## config.mk

```make
export PLATFORM = asap7
export DESIGN_NAME = btn_pulse
export DESIGN_NICKNAME = d
export VERILOG_FILES = /design/src/rtl/btn_pulse.sv
export SDC_FILE = /design/constraint.sdc
export NUM_CORES = 1
export LEC_CHECK = 0
export BUFFER_PORTS_ARGS = -buffer_cell BUFx2_ASAP7_75t_R
export CAP_MARGIN = 20
export CORE_UTILIZATION = 55
export CORNER = TC
export DETAILED_ROUTE_END_ITERATION = 6
export PLACE_DENSITY = 0.78
export SYNTH_ARGS = -nofsm -noshare
export SYNTH_HDL_FRONTEND = slang
export SYNTH_SLANG_ARGS = --single-unit
```

## constraint.sdc

```tcl
# times in ps, capacitances in fF
create_clock -name clk -period 310 [get_ports clk]
set_input_delay 62 -clock clk [delete_from_list [all_inputs] [get_ports clk]]
set_output_delay 62 -clock clk [all_outputs]
set_load 5 [all_outputs]
```

## src/rtl/btn_pulse.sv

```systemverilog
// Push-button conditioning: 2-flop synchronise, debounce, and turn presses into
// one-clock change/step pulses, with optional hold-to-repeat on step.

module btn_pulse_debounce #(
  parameter int unsigned DEBOUNCE = 16
) (
  input  logic clk,
  input  logic rst,
  input  logic btn_raw,
  output logic level_c,
  output logic rise_c
);

  localparam int unsigned DB_W = $clog2(DEBOUNCE + 1);

  logic            s1_q;
  logic            s2_q;
  logic            stable_q;
  logic            stable_d;
  logic [DB_W-1:0] cnt_q;
  logic [DB_W-1:0] cnt_d;

  always_ff @(posedge clk or negedge rst) begin
    if (!rst) begin
      s1_q     <= 1'b0;
      s2_q     <= 1'b0;
      stable_q <= 1'b0;
      cnt_q    <= '0;
    end else begin
      s1_q     <= btn_raw;
      s2_q     <= s1_q;
      stable_q <= stable_d;
      cnt_q    <= cnt_d;
    end
  end

  // Accept a new level only after DEBOUNCE consecutive disagreeing samples.
  always_comb begin
    stable_d = stable_q;
    cnt_d    = '0;
    if (s2_q != stable_q) begin
      if (cnt_q == DB_W'(DEBOUNCE - 1)) begin
        stable_d = s2_q;
      end else begin
        cnt_d = cnt_q + DB_W'(1);
      end
    end
  end

  // Next-state view lets the pulse leave on the same edge the level is accepted.
  assign level_c = stable_d;
  assign rise_c  = stable_d & ~stable_q;

endmodule

module btn_pulse #(
  parameter int unsigned DEBOUNCE    = 16,
  parameter int unsigned HOLD_CYC    = 1024,
  parameter int unsigned REPEAT_CYC  = 256,
  parameter int unsigned AUTO_REPEAT = 1
) (
  input  logic clk,
  input  logic rst,
  input  logic btn_change,
  input  logic btn_step,
  output logic change,
  output logic step
);

  localparam int unsigned CNT_MAX = (HOLD_CYC > REPEAT_CYC) ? HOLD_CYC : REPEAT_CYC;
  localparam int unsigned CNT_W   = $clog2(CNT_MAX + 1);

  typedef enum logic [1:0] {
    ST_IDLE   = 2'd0,
    ST_HOLD   = 2'd1,
    ST_REPEAT = 2'd2
  } step_state_e;

  logic chg_level_unused;
  logic chg_rise_c;
  logic stp_level_c;
  logic stp_rise_c;

  step_state_e      state_q;
  step_state_e      state_d;
  logic [CNT_W-1:0] cnt_q;
  logic [CNT_W-1:0] cnt_d;
  logic             step_req_c;
  logic             step_pend_q;
  logic             step_pend_d;
  logic             change_q;
  logic             change_d;
  logic             step_q;
  logic             step_d;

  btn_pulse_debounce #(.DEBOUNCE(DEBOUNCE)) u_db_change (
    .clk     (clk),
    .rst     (rst),
    .btn_raw (btn_change),
    .level_c (chg_level_unused),
    .rise_c  (chg_rise_c)
  );

  btn_pulse_debounce #(.DEBOUNCE(DEBOUNCE)) u_db_step (
    .clk     (clk),
    .rst     (rst),
    .btn_raw (btn_step),
    .level_c (stp_level_c),
    .rise_c  (stp_rise_c)
  );

  always_ff @(posedge clk or negedge rst) begin
    if (!rst) begin
      state_q     <= ST_IDLE;
      cnt_q       <= '0;
      step_pend_q <= 1'b0;
      change_q    <= 1'b0;
      step_q      <= 1'b0;
    end else begin
      state_q     <= state_d;
      cnt_q       <= cnt_d;
      step_pend_q <= step_pend_d;
      change_q    <= change_d;
      step_q      <= step_d;
    end
  end

  // Step press / hold / auto-repeat sequencing.
  always_comb begin
    state_d    = state_q;
    cnt_d      = cnt_q;
    step_req_c = 1'b0;
    unique case (state_q)
      ST_IDLE: begin
        if (stp_rise_c) begin
          step_req_c = 1'b1;
          cnt_d      = '0;
          state_d    = ST_HOLD;
        end
      end
      ST_HOLD: begin
        if (!stp_level_c) begin
          cnt_d   = '0;
          state_d = ST_IDLE;
        end else if (cnt_q == CNT_W'(HOLD_CYC - 1)) begin
          // Without auto-repeat the counter parks here until release.
          if (AUTO_REPEAT != 0) begin
            step_req_c = 1'b1;
            cnt_d      = '0;
            state_d    = ST_REPEAT;
          end
        end else begin
          cnt_d = cnt_q + CNT_W'(1);
        end
      end
      ST_REPEAT: begin
        if (!stp_level_c) begin
          cnt_d   = '0;
          state_d = ST_IDLE;
        end else if (cnt_q == CNT_W'(REPEAT_CYC - 1)) begin
          step_req_c = 1'b1;
          cnt_d      = '0;
        end else begin
          cnt_d = cnt_q + CNT_W'(1);
        end
      end
      default: begin
        cnt_d   = '0;
        state_d = ST_IDLE;
      end
    endcase
  end

  // Change wins a collision; a step request then waits one cycle in step_pend.
  always_comb begin
    change_d    = chg_rise_c;
    step_d      = 1'b0;
    step_pend_d = 1'b0;
    if (chg_rise_c) begin
      step_pend_d = step_pend_q | step_req_c;
    end else begin
      step_d = step_pend_q | step_req_c;
    end
  end

  assign change = change_q;
  assign step   = step_q;

endmodule

```

### Word level (Yosys, flattened, before mapping)

Index checks and enable logic that the tools add are counted.

* register bits after elaboration: 32
* logic and storage cells: 61

* add/subtract/negate cells: 3
* eq/ne operators: 11
* bitwise logic cells: 5
* reductions and logical operators: 2
* multiplexer cells: 27

Operators by type and width (number)
* 11-bit two-way mux: 5
* 11-bit case mux with 3 select lines: 1
* 5-bit two-way mux: 4
* 11-bit by 1-bit adder with 11-bit output, second input constant: 1
* 11-bit by 10-bit equality test with 1-bit output, second input constant: 1
* 11-bit by 8-bit equality test with 1-bit output, second input constant: 1
* 1-bit two-way mux: 11
* 5-bit by 1-bit adder with 5-bit output, second input constant: 2
* 5-bit by 4-bit equality test with 1-bit output, second input constant: 2
* 2-bit two-way mux: 4
* 2-bit case mux with 3 select lines: 1
* 2-bit inequality test, second input constant: 2
* 3-bit inequality test, second input constant: 1
* 1-bit case mux with 3 select lines: 1
* 3-bit AND reduction: 1
* 1-bit AND: 2
* 2-bit by 1-bit equality test with 1-bit output, second input constant: 1
* 2-bit equality test, second input constant: 1
* 2-bit logical NOT: 1
* 1-bit inequality test: 2
* 1-bit inverter: 2
* 1-bit bitwise OR: 1

### Depth between registers and ports, before layout

Gate-level depths: netlist of the first run.

* depth after elaboration: 8
* mapped depth: 5

### Hierarchy

From an unflattened synthesis of the first run, not the netlist that was laid out.

* cells, all modules: 142
* area total of the unflattened synthesis: 22.191 um^2

By module, submodules not included
* btn_pulse: cells an instance 88, instances 1, area an instance 12.655 um^2
* btn_pulse_debounce: cells an instance 27, instances 2, area an instance 4.768 um^2

### Worst setup path before layout of the first run

OpenSTA, ideal clock, no wires.

* path type: reg2reg
* start: register cnt_q[1]
* end: register cnt_q[7]
* arrival time: 308.5 ps
* setup time: 8.7 ps
* cell stages (with the launch flop): 6
* slack: -7.2 ps
* period minus slack after synthesis: 317.2 ps
* path through: DFFASRHQNx1 > OR5x1 > OR5x1 > AND5x1 > OR3x2 > AO32x1

* longest elaborated chain between the ends: 4
* elaborated cells between the ends (all ways): 8
* classes of those cells: add/sub: 1; eq/ne: 2; mux: 5

Ends and longest elaborated chain
* start, declared: line 86 `logic [CNT_W-1:0] cnt_q;`
* start signal, assigned: line 121 `cnt_q <= cnt_d;`
* 11-bit by 1-bit adder with 11-bit output, or another cell as far along: line 153, 164
* 11-bit two-way mux (on tied branches): line 160, 145
* 11-bit two-way mux (on tied branches): line 157, 142
* 11-bit case mux with 3 select lines *: line 133 `unique case (state_q)`

Mark *: on every way between the ends. The rest lies on a longest branch, timed or not.
A chain may end at the register's enable or synchronous reset.

### Worst setup path in the final report of the first run

* start: register cnt_q[4]
* end: register cnt_q[2]

* longest elaborated chain between the ends: 4
* elaborated cells between the ends (all ways): 7
* classes of those cells: eq/ne: 2; mux: 5

Ends and longest elaborated chain (line)
* 11-bit by 8-bit equality test with 1-bit output / 11-bit by 10-bit equality test with 1-bit output (equally long branches): 160, 145
* 11-bit two-way mux (on tied branches): 160, 145
* 11-bit two-way mux (on tied branches): 157, 142
* 11-bit case mux with 3 select lines *: 133

Marked as above.

==> summary.md, run 1 <==
| Metric | Value |
|---|---|
| Status | `completed` |
| Leakage | `about 0.020 µW` |
| Min-Delay Endpoint | `u_db_step.s1_q` |
| Clock sink count | `32` |
| Largest net degree at the start of global routing | `33` |
| HPWL after DPL | `between 200 and 300 µm` |
| Combinational Power Share | `under 10%` |
| Cell area after synthesis | `approximately 23 µm²` |
| Vias per inst | `~6.3` |
| Final non-filler cell total | `248` |
| Sw Pwr | `about 50 µW` |
| MaxCap Viol Count | `0` |
| Worst-path clk slew | `approximately 30 ps` |
| Critical path origin | `cnt_q[4]` |
| Seq/Total Area, Yosys | `a little over half` |
| Routed wire length | `between 300 and 400 µm` |
| Peak supply drop | `approximately 0.0028 V` |
| Sequential power share | `41.8%` |
| RSZ-0062 raised after global routing | `false` |
| GR Util M2 | `between 10% and 20%` |
| Post-synth top area share | `around 53%` |
| Final period utilization | `a little over nine tenths` |
| All-Layer GR Usage | `6.80%` |
| Die width | `approximately 8.4 µm` |
| Hold Fails Final Rpt | `0` |
| Routed len/inst | `1.41 µm` |
| Clock network power share | `50.7%` |
| Final setup fails | `0` |
| Die Ht | `~8.4 µm` |
| Clk buf depth | `2` |
| Internal power | `roughly 130 µW` |
| Syn avg cell area | `~0.15 µm²` |
| Antenna violation net count after detailed routing | `0` |
| Main area contributors after synthesis | `DFFASRHQNx1 (53%), AND3x1 (4.6%), AND2x2 (4.2%)` |
| Critical path arrival | `around 350 ps` |
| Synth cell count leaders | `DFFASRHQNx1 (32), INVx1 (20), AND3x1 (12)` |
| Vias | `~1600` |
| DR pass1 iterations | `4` |
| Register-to-register setup slack | `4 ps` |
| PD cells | `around 6700 mW/mm²` |
| Synth unique cells | `25` |
| Post-synthesis register bit count | `32` |
| HP Start | `btn_step` |
| Gpl congestion | `0.491` |
| # diodes | `0` |
| CTS tree | `done` |
| Crit-path max FO | `8` |
| Reg2reg start | `cnt_q[4]` |
| CTS Root Cell | `BUFx2` |
| Vias in the first global route | `between 1000 and 1500` |
| Critical path class | `reg2reg` |
| Switching part of the total | `27.1%` |
| Global routing usage on M4 | `2.64%` |
| Worst-Skew Late Latency | `between 50 and 60 ps` |
| Tmin final | `306 ps` |
| Startpoint types | `flop` |
| Fin nets | `205` |
| Row cnt | `23` |
| Number of I/O pins | `6` |
| Final worst setup slack | `~3.8 ps` |
| GR peak layer | `M3` |
| Number of H-tree levels | `2` |
| Placed cell count | `approximately 240` |
| Slew margin rel. | `approximately 58%` |
| First-pass GRT wire length | `roughly 600 µm` |
| Iter 0 DRT Violations | `19` |
| Most frequent cell after synthesis | `DFFASRHQNx1` |
| Fmax | `approximately 3300 MHz` |
| Overall Power | `between 150 and 200 µW` |
| Ys Warns | `1` |
| PortBufs | `5` |
| Worst-Margin Slew | `135 ps` |
| Hold Path Class | `in2reg` |
| Main synth FF type | `DFFASRHQNx1` |
| Share of layout cells above drive strength 1 | `24.3%` |
| Post-layout util | `a little over two thirds` |
| DRC errors left | `0` |
| Setup slack after placement | `a little under 8 ps` |
| Setup TNS | `0 ps` |
| Area grow syn2layout | `21.5%` |
| Clk_skew | `5.48 ps` |
| Critical path data required time | `354 ps` |
| Core footprint | `between 30 and 40 µm²` |
| Hold path depth | `1` |
| R2R depth | `5` |
| Crit path capture type | `flop` |
| Ys async rst share | `between 90% and 100%` |
| Global-route M3 utilization | `between 10% and 20%` |
| Die area | `roughly 70 µm²` |
| Reg2reg end | `cnt_q[2]` |
| Cts repair resizes | `0` |
| # fillers | `203` |
| Total congestion overflow | `0` |
| Syn Inst Count | `148` |
| CTS Buf Count | `5` |
| Synth area leader | `DFFASRHQNx1` |
| Slew Viols, Final | `0` |
| Initial Utilization | `57.7%` |
worst max path at each step:
stage	slack (ps)	end	cells past startpoint
2_1_floorplan	0.2	cnt_q[7]	5
3_3_place_gp	14	cnt_q[7]	5
3_5_place_dp	8	cnt_q[2]	5
4_1_cts	0.7	cnt_q[2]	5
5_1_grt	0.5	cnt_q[2]	5
6_report	4	cnt_q[2]	5
critical path: stages, from the launching register on:
cell and delay (ps):
DFFASRHQNx1 66, OR5x1 53, OR5x1 62, AND5x1 35, OR3x2 46, AO32x1 36
flip-flops by register name, indices dropped and copies added, names as in the netlist:
register and cells:
cnt_q 11, u_db_change.cnt_q 5, u_db_step.cnt_q 5, state_q 2, change 1, step 1, step_pend_q 1, u_db_change.s1_q 1
u_db_change.s2_q 1, u_db_change.stable_q 1, u_db_step.s1_q 1, u_db_step.s2_q 1, u_db_step.stable_q 1
kinds of logic after synthesis:
logic type	count (synthesis)	share of synthesized area (%)
AOI/OAI and AO/OA	32	15.5
xor gates and xnor gates	6	4.21
buffers and inverters	21	4.15
DFF	32	53.1
other	1	0.192
and+or+nand+nor	56	22.8
power groups by stage:
stage | Clock (µW) | Sequential, µW | Combinational (µW)
floorplan | 0 | 80.1 | 8.45
global placement | 0 | 79.8 | 13.0
detailed placement | 0 | 79.9 | 13.3
CTS | 95.3 | 77.4 | 13.3
global route | 98.1 | 77.4 | 14.7
finish | 93.8 | 77.3 | 13.8
cells in the final DEF (no fill, tap or decap):
cell	n
OR3x2	1
AND4x1	2
INVx1	20
NAND3x1	1
OR3x1	7
AND5x1	2
XOR2x2	5
OA211x2	2
BUFx10	2
TIEHIx1	32
OA21x2	2
OR4x1	3
XNOR2x2	1
AND2x2	11
AO32x1	5
NOR2x1	7
BUFx8	1
OR5x1	3
AO22x1	3
BUFx2	10
OAI21x1	5
DFFASRHQNx1	32
AND3x1	12
AO21x1	7
OR2x2	3
NAND2x1	4
BUFx3	11
AOI21x1	8
timing repair:
| item | 4_1_cts | 5_1_grt |
|---|---|---|
| setup endpoints to repair | 0 | 6 |
| hold buffers | 0 | 0 |
| endpoints found under the hold margin | 0 | 0 |
| setup buffers | 0 | 2 |
metal layers:
metal  wire [µm]  part of all wire [%]
M7             0                     0
M6             0                     0
M5             9                   2.6
M4            29                   8.3
M3           189                    54
M2           121                    35
through the flow:
stage,area [µm²],hold slack (ps)
3_3_place_gp,26.6,47.0
4_1_cts,27.6,5.86
3_5_place_dp,26.6,47.5
6_report,27.7,7.73
5_1_grt,27.7,3.35
2_1_floorplan,24.2,40.8
cell type report:
| class | instances | area (µm²) | share of cell area (%) |
|---|---|---|---|
| timing repair buffer | 16 | 1.33 | 4.78 |
| multi-input combinational | 94 | 9.71 | 35.0 |
| tie | 32 | 1.40 | 5.05 |
| tap | 46 | 1.34 | 4.84 |
| clock buffer | 8 | 0.948 | 3.42 |
| sequential | 32 | 12.1 | 43.7 |
| inverter | 20 | 0.875 | 3.15 |
Power figures use the tool's default switching activity.
==> run 2, diff against run 1 <==
- PLACE_DENSITY: 0.78 -> 0.75
- clock period: 310 -> 380 ps (I/O delays scaled with it)
==> summary.md, run 2 (same netlist as run 1, synthesis figures left out) <==
| Metric | Value |
|---|---|
| Core footprint | `39.6 µm² (unchanged)` |
| Fmax | `2930 MHz (-10%)` |
| CP max stage delay | `77 ps (+11 ps)` |
| Worst-Margin Slew | `136 ps (+0.341 ps)` |
| Critical path arrival | `388 ps (+38 ps)` |
| Slew margin rel. | `57.6% (-0.11 points)` |
| Die Ht | `8.44 µm (unchanged)` |
| Final period utilization | `89.9% (-8.8 points)` |
| Max reg flops | `11 (unchanged)` |
| Vias | `1466 (-5.4%)` |
| Routed wire length | `323 µm (-7.7%)` |
| CTS tree | `done` |
| First-pass GRT wire length | `588 µm (-1.8%)` |
| Fin nets | `194 (-5.4%)` |
| # diodes | `0 (unchanged)` |
| All-Layer GR Usage | `6.52% (-0.28 points)` |
| Worst path bufs/invs | `0 (unchanged)` |
| Clock network power share | `45.3% (-5.4 points)` |
| Number of H-tree levels | `2 (unchanged)` |
| Post-layout util | `67.1% (-3.0 points)` |
| Die area | `71.3 µm² (unchanged)` |
| Largest Register | `cnt_q` |
| Internal power | `93.0 µW (-31%)` |
| Initial Utilization | `57.7% (unchanged)` |
| Crit path capture type | `flop` |
| # fillers | `210 (+3.4%)` |
| Sw Pwr | `40.8 µW (-19%)` |
| DR pass1 iterations | `2 (-2)` |
| Top cell by count, worst path | `OR5x1` |
| HPWL after DPL | `244 µm (-9.4%)` |
| Crit-path max FO | `8 (unchanged)` |
| CP Cell Sequence | `OR5x1 > OR5x1 > AND5x1 > OR3x2 > AO32x1` |
| Area grow syn2layout | `16.2%` |
| MaxCap Viol Count | `0 (unchanged)` |
| Iter 0 DRT Violations | `14 (-5)` |
| CTS Root Cell | `BUFx2` |
| Clk buf depth | `2 (unchanged)` |
| Setup TNS | `0 ps (unchanged)` |
| Worst-path clk slew | `29 ps (about the same)` |
| Overall Power | `134 µW (-28%)` |
| Vias in the first global route | `1378 (-3.8%)` |
| Cts repair resizes | `0 (unchanged)` |
| Antenna violation net count after detailed routing | `0 (unchanged)` |
| Die width | `8.44 µm (unchanged)` |
| Clk_skew | `4.47 ps (-1.01 ps)` |
| Hold Fails Final Rpt | `0 (unchanged)` |
| CTS Buf Count | `5 (unchanged)` |
| Final setup fails | `0 (unchanged)` |
| CP top delay family | `simple AND/OR/NAND/NOR gates` |
| Critical path data required time | `426 ps (+72 ps)` |
| Sequential power share | `47.5% (+5.7 points)` |
| PD cells | `5040 mW/mm² (-24%)` |
| Status | `completed` |
| Combinational Power Share | `7.2% (-0.3 points)` |
| Setup Buffers After CTS | `0 (unchanged)` |
| Startpoint types | `flop` |
| PortBufs | `5 (unchanged)` |
| Hold Path Class | `in2reg` |
| Largest net degree at the start of global routing | `33 (unchanged)` |
| Critical path class | `reg2reg` |
| Slowest CP cell | `DFFASRHQNx1` |
| Total congestion overflow | `0 (unchanged)` |
| Tmin final | `342 ps (+35.6 ps)` |
| DRC errors left | `0 (unchanged)` |
| Slew Viols, Final | `0 (unchanged)` |
| Clock sink count | `32 (unchanged)` |
| Routed len/inst | `1.36 µm (-3.4%)` |
| Top Registers | `cnt_q (11), u_db_change.cnt_q (5), u_db_step.cnt_q (5)` |
| Share of layout cells above drive strength 1 | `19.9% (-4.4 points)` |
| Switching part of the total | `30.5% (+3.3 points)` |
| Peak supply drop | `0.00220 V (-21%)` |
| Hold_buf cts | `0 (unchanged)` |
| Register-to-register setup slack | `38 ps (+34 ps)` |
| Row cnt | `23 (unchanged)` |
| Worst-Skew Late Latency | `50 ps (about the same)` |
| Number of I/O pins | `6 (unchanged)` |
| Leakage | `0.0171 µW (-13%)` |
| Vias per inst | `6.19 (-1.0%)` |
| Gpl congestion | `0.475 (-3.4%)` |
| RSZ-0062 raised after global routing | `false` |
| Commonest non-fill, non-tap cells in the layout | `DFFASRHQNx1 (32), TIEHIx1 (32), INVx1 (20)` |
run 2: changes by cell type in the layout (fill, tap and decap cells not counted):
cell | previous run | this run
BUFx10 | 2 | 1
BUFx2 | 10 | 11
BUFx3 | 11 | 0
BUFx8 | 1 | 0
INVx3 | 0 | 1
run 2: through the flow:
stage               worst slack [ps]  cell area (µm²)  std cells  hold WS [ps]
floorplan                       62.8             24.2        179          46.6
global placement                52.9             25.8        229          47.2
detailed placement              45.5             25.8        229          47.3
CTS                             42.1             26.5        237          19.3
global route                    32.7             26.5        237          15.4
finish                          38.2             26.5        237          22.0
run 2: power by group through the flow:
| stage | combinational (µW) | sequential, µW | clock, µW |
|---|---|---|---|
| floorplan | 6.89 | 65.4 | 0 |
| global placement | 9.39 | 65.5 | 0 |
| detailed placement | 9.47 | 65.6 | 0 |
| CTS | 9.54 | 63.6 | 62.0 |
| global route | 10.2 | 63.7 | 64.9 |
| finish | 9.60 | 63.6 | 60.6 |
run 2: path summary, 6_finish.rpt:
| path | startpoint | endpoint | depth (start not counted) |
|---|---|---|---|
| max | cnt_q[1] | cnt_q[7] | 5 |
| min | btn_step | u_db_step.s1_q | 1 |
| max reg2reg | cnt_q[1] | cnt_q[7] | 5 |
| min reg2reg | u_db_step.s1_q | u_db_step.s2_q | 1 |
| max in group asynchronous | rst | cnt_q[2] | 1 |
| min in group asynchronous | rst | cnt_q[8] | 1 |
run 2: metal layers:
| layer | track usage (%) | wire [µm] |
|---|---|---|
| M2 | 14.4 | 120 |
| M3 | 13.0 | 168 |
| M4 | 2.64 | 25 |
| M5 | 2.02 | 7 |
| M6 | 0 | 0 |
| M7 | 0 | 0 |
run 2: cell type report:
type                            instances  area, µm²  share of cell area [%]
Clock buffer                            7      0.642                    2.42
Clock inverter                          1     0.0729                   0.275
Inverter                               20      0.875                    3.30
Multi-Input combinational cell         94       9.71                    36.6
Sequential cell                        32       12.1                    45.7
Tap cell                               46       1.34                    5.05
Tie cell                               32       1.40                    5.27
Timing Repair Buffer                    5      0.365                    1.37
==> run 3, diff against run 2 <==
- clock period: 380 -> 320 ps (I/O delays scaled with it)
==> summary.md, run 3 (same netlist as run 1, synthesis figures left out) <==
| Metric | Value |
|---|---|
| Total congestion overflow | `0 (unchanged)` |
| Hold Fails Final Rpt | `0 (unchanged)` |
| Worst-Skew Late Latency | `51 ps (about the same)` |
| First-pass GRT wire length | `590 µm (+0.34%)` |
| M3 routed WL | `179 µm (+6.5%)` |
| PortBufs | `5 (unchanged)` |
| Top Registers | `cnt_q (11), u_db_change.cnt_q (5), u_db_step.cnt_q (5)` |
| Worst-path clk slew | `29 ps (about the same)` |
| Cts repair resizes | `0 (unchanged)` |
| Multi-input gate area | `9.71 µm² (unchanged)` |
| CP Cell Sequence | `OR5x1 > OR5x1 > AND5x1 > OR3x2 > AO32x1` |
| WL M4 | `26 µm (+4.0%)` |
| Crit-path max FO | `8 (unchanged)` |
| Slowest CP cell | `OR5x1` |
| Post-layout util | `69.3% (+2.2 points)` |
| Routed len/inst | `1.39 µm (+1.9%)` |
| DRC errors left | `0 (unchanged)` |
| Fmax | `3200 MHz (+9.4%)` |
| Row cnt | `23 (unchanged)` |
| Clock sink count | `32 (unchanged)` |
| Status | `completed` |
| Top cell by count, worst path | `OR5x1` |
| Max reg flops | `11 (unchanged)` |
| MaxCap Viol Count | `0 (unchanged)` |
| Slew margin rel. | `57.4% (-0.28 points)` |
| Die width | `8.44 µm (unchanged)` |
| # fillers | `207 (-1.4%)` |
| Die area | `71.3 µm² (unchanged)` |
| Commonest non-fill, non-tap cells in the layout | `DFFASRHQNx1 (32), TIEHIx1 (32), INVx1 (20)` |
| RSZ-0062 raised after global routing | `false` |
| Number of I/O pins | `6 (unchanged)` |
| Startpoint types | `flop` |
| CTS Root Cell | `BUFx2` |
| Die Ht | `8.44 µm (unchanged)` |
| Fin nets | `204 (+5.2%)` |
| Leakage | `0.0190 µW (+11%)` |
| CTS Buf Count | `5 (unchanged)` |
| CP max stage delay | `69 ps (-9 ps)` |
| Clk_skew | `4.90 ps (+0.427 ps)` |
| Critical path class | `reg2reg` |
| Vias in the first global route | `1417 (+2.8%)` |
| Number of H-tree levels | `2 (unchanged)` |
| Vias | `1492 (+1.8%)` |
| Hold_buf cts | `0 (unchanged)` |
| All-Layer GR Usage | `6.71% (+0.19 points)` |
| Area grow syn2layout | `20.1%` |
| Largest net degree at the start of global routing | `33 (unchanged)` |
| Clk buf depth | `2 (unchanged)` |
| Critical path arrival | `358 ps (-30 ps)` |
| Setup Buffers After CTS | `0 (unchanged)` |
| Storage cell area | `12.1 µm² (unchanged)` |
| Final setup fails | `0 (unchanged)` |
| HPWL after DPL | `256 µm (+5.0%)` |
| Iter 0 DRT Violations | `22 (+8)` |
| Worst-Margin Slew | `136 ps (+0.891 ps)` |
| Crit path capture type | `flop` |
| PD cells | `5830 mW/mm² (+16%)` |
| # diodes | `0 (unchanged)` |
| Antenna violation net count after detailed routing | `0 (unchanged)` |
| Critical path data required time | `366 ps (-60 ps)` |
| Largest Register | `cnt_q` |
| Tmin final | `312 ps (-29.4 ps)` |
| Vias per inst | `6.04 (-2.3%)` |
| CTS tree | `done` |
| Peak supply drop | `0.00230 V (+4.3%)` |
| Final period utilization | `97.6% (+7.7 points)` |
| Hold Path Class | `in2reg` |
| Wl on M2 | `126 µm (+5.0%)` |
| Gpl congestion | `0.472 (-0.69%)` |
| Initial Utilization | `57.7% (unchanged)` |
| Setup TNS | `0 ps (unchanged)` |
| Slew Viols, Final | `0 (unchanged)` |
| Share of layout cells above drive strength 1 | `23.9% (+4.0 points)` |
| Routed wire length | `343 µm (+6.2%)` |
| DR pass1 iterations | `2 (unchanged)` |
| Core footprint | `39.6 µm² (unchanged)` |
==> run 3: critical path, delay by kind of cell, from the launching register on <==
kind | cells | cell delay, ps
flip-flops | 1 | 65
AO/OA/AOI/OAI | 1 | 36
AND/OR/NAND/NOR | 4 | 206
==> run 3: layout make-up <==
| cell class | instances | share of cell area [%] |
|---|---|---|
| inverters | 20 | 3.19 |
| clock buffers | 7 | 2.34 |
| clock inverters | 1 | 0.266 |
| flip-flops and latches | 32 | 44.3 |
| well taps | 46 | 4.89 |
| repair buffers | 15 | 4.52 |
| multi-input cells | 94 | 35.4 |
| tie cells | 32 | 5.11 |
==> run 3: path summary, 6_finish.rpt <==
path | startpoint | endpoint | slack, ps | depth (start not counted)
worst max-delay path | cnt_q[1] | cnt_q[7] | 8 | 5
worst min-delay path | btn_step | u_db_step.s1_q | 10 | 1
worst max register to register | cnt_q[1] | cnt_q[7] | 8 | 5
worst min register to register | u_db_step.s1_q | u_db_step.s2_q | 42 | 1
max in group asynchronous | rst | cnt_q[2] | 255 | 1
min in group asynchronous | rst | cnt_q[7] | 30 | 1
==> run 3: per-stage QoR <==
| step | power, µW | area [µm²] | instances | hold slack [ps] | setup WS, ps |
|---|---|---|---|---|---|
| after detailed placement | 90.5 | 26.7 | 239 | 48.0 | 13.0 |
| final | 160 | 27.4 | 247 | 9.90 | 7.60 |
| after floorplan | 85.8 | 24.2 | 179 | 42.8 | 2.82 |
| after CTS | 161 | 27.4 | 247 | 7.51 | 8.11 |
| after global routing | 165 | 27.4 | 247 | 3.93 | 1.46 |
| after global placement | 90.2 | 26.7 | 239 | 47.0 | 17.4 |
==> run 3: layer usage <==
metal	part of all wire, %	up-vias	track usage (%)
M1	-	586	-
M2	37	836	14.2
M3	52	60	13.8
M4	7.6	10	2.64
M5	2.9	0	2.39
M6	0	0	0
M7	0	-	0
==> run 3: power by group <==
group / internal, µW / switching, µW / total, µW / leakage [µW]
sequential: 72.8 / 2.02 / 74.8 / 0.00474
clock: 33.2 / 38.4 / 71.6 / 0.000793
combinational: 5.47 / 7.92 / 13.4 / 0.0135
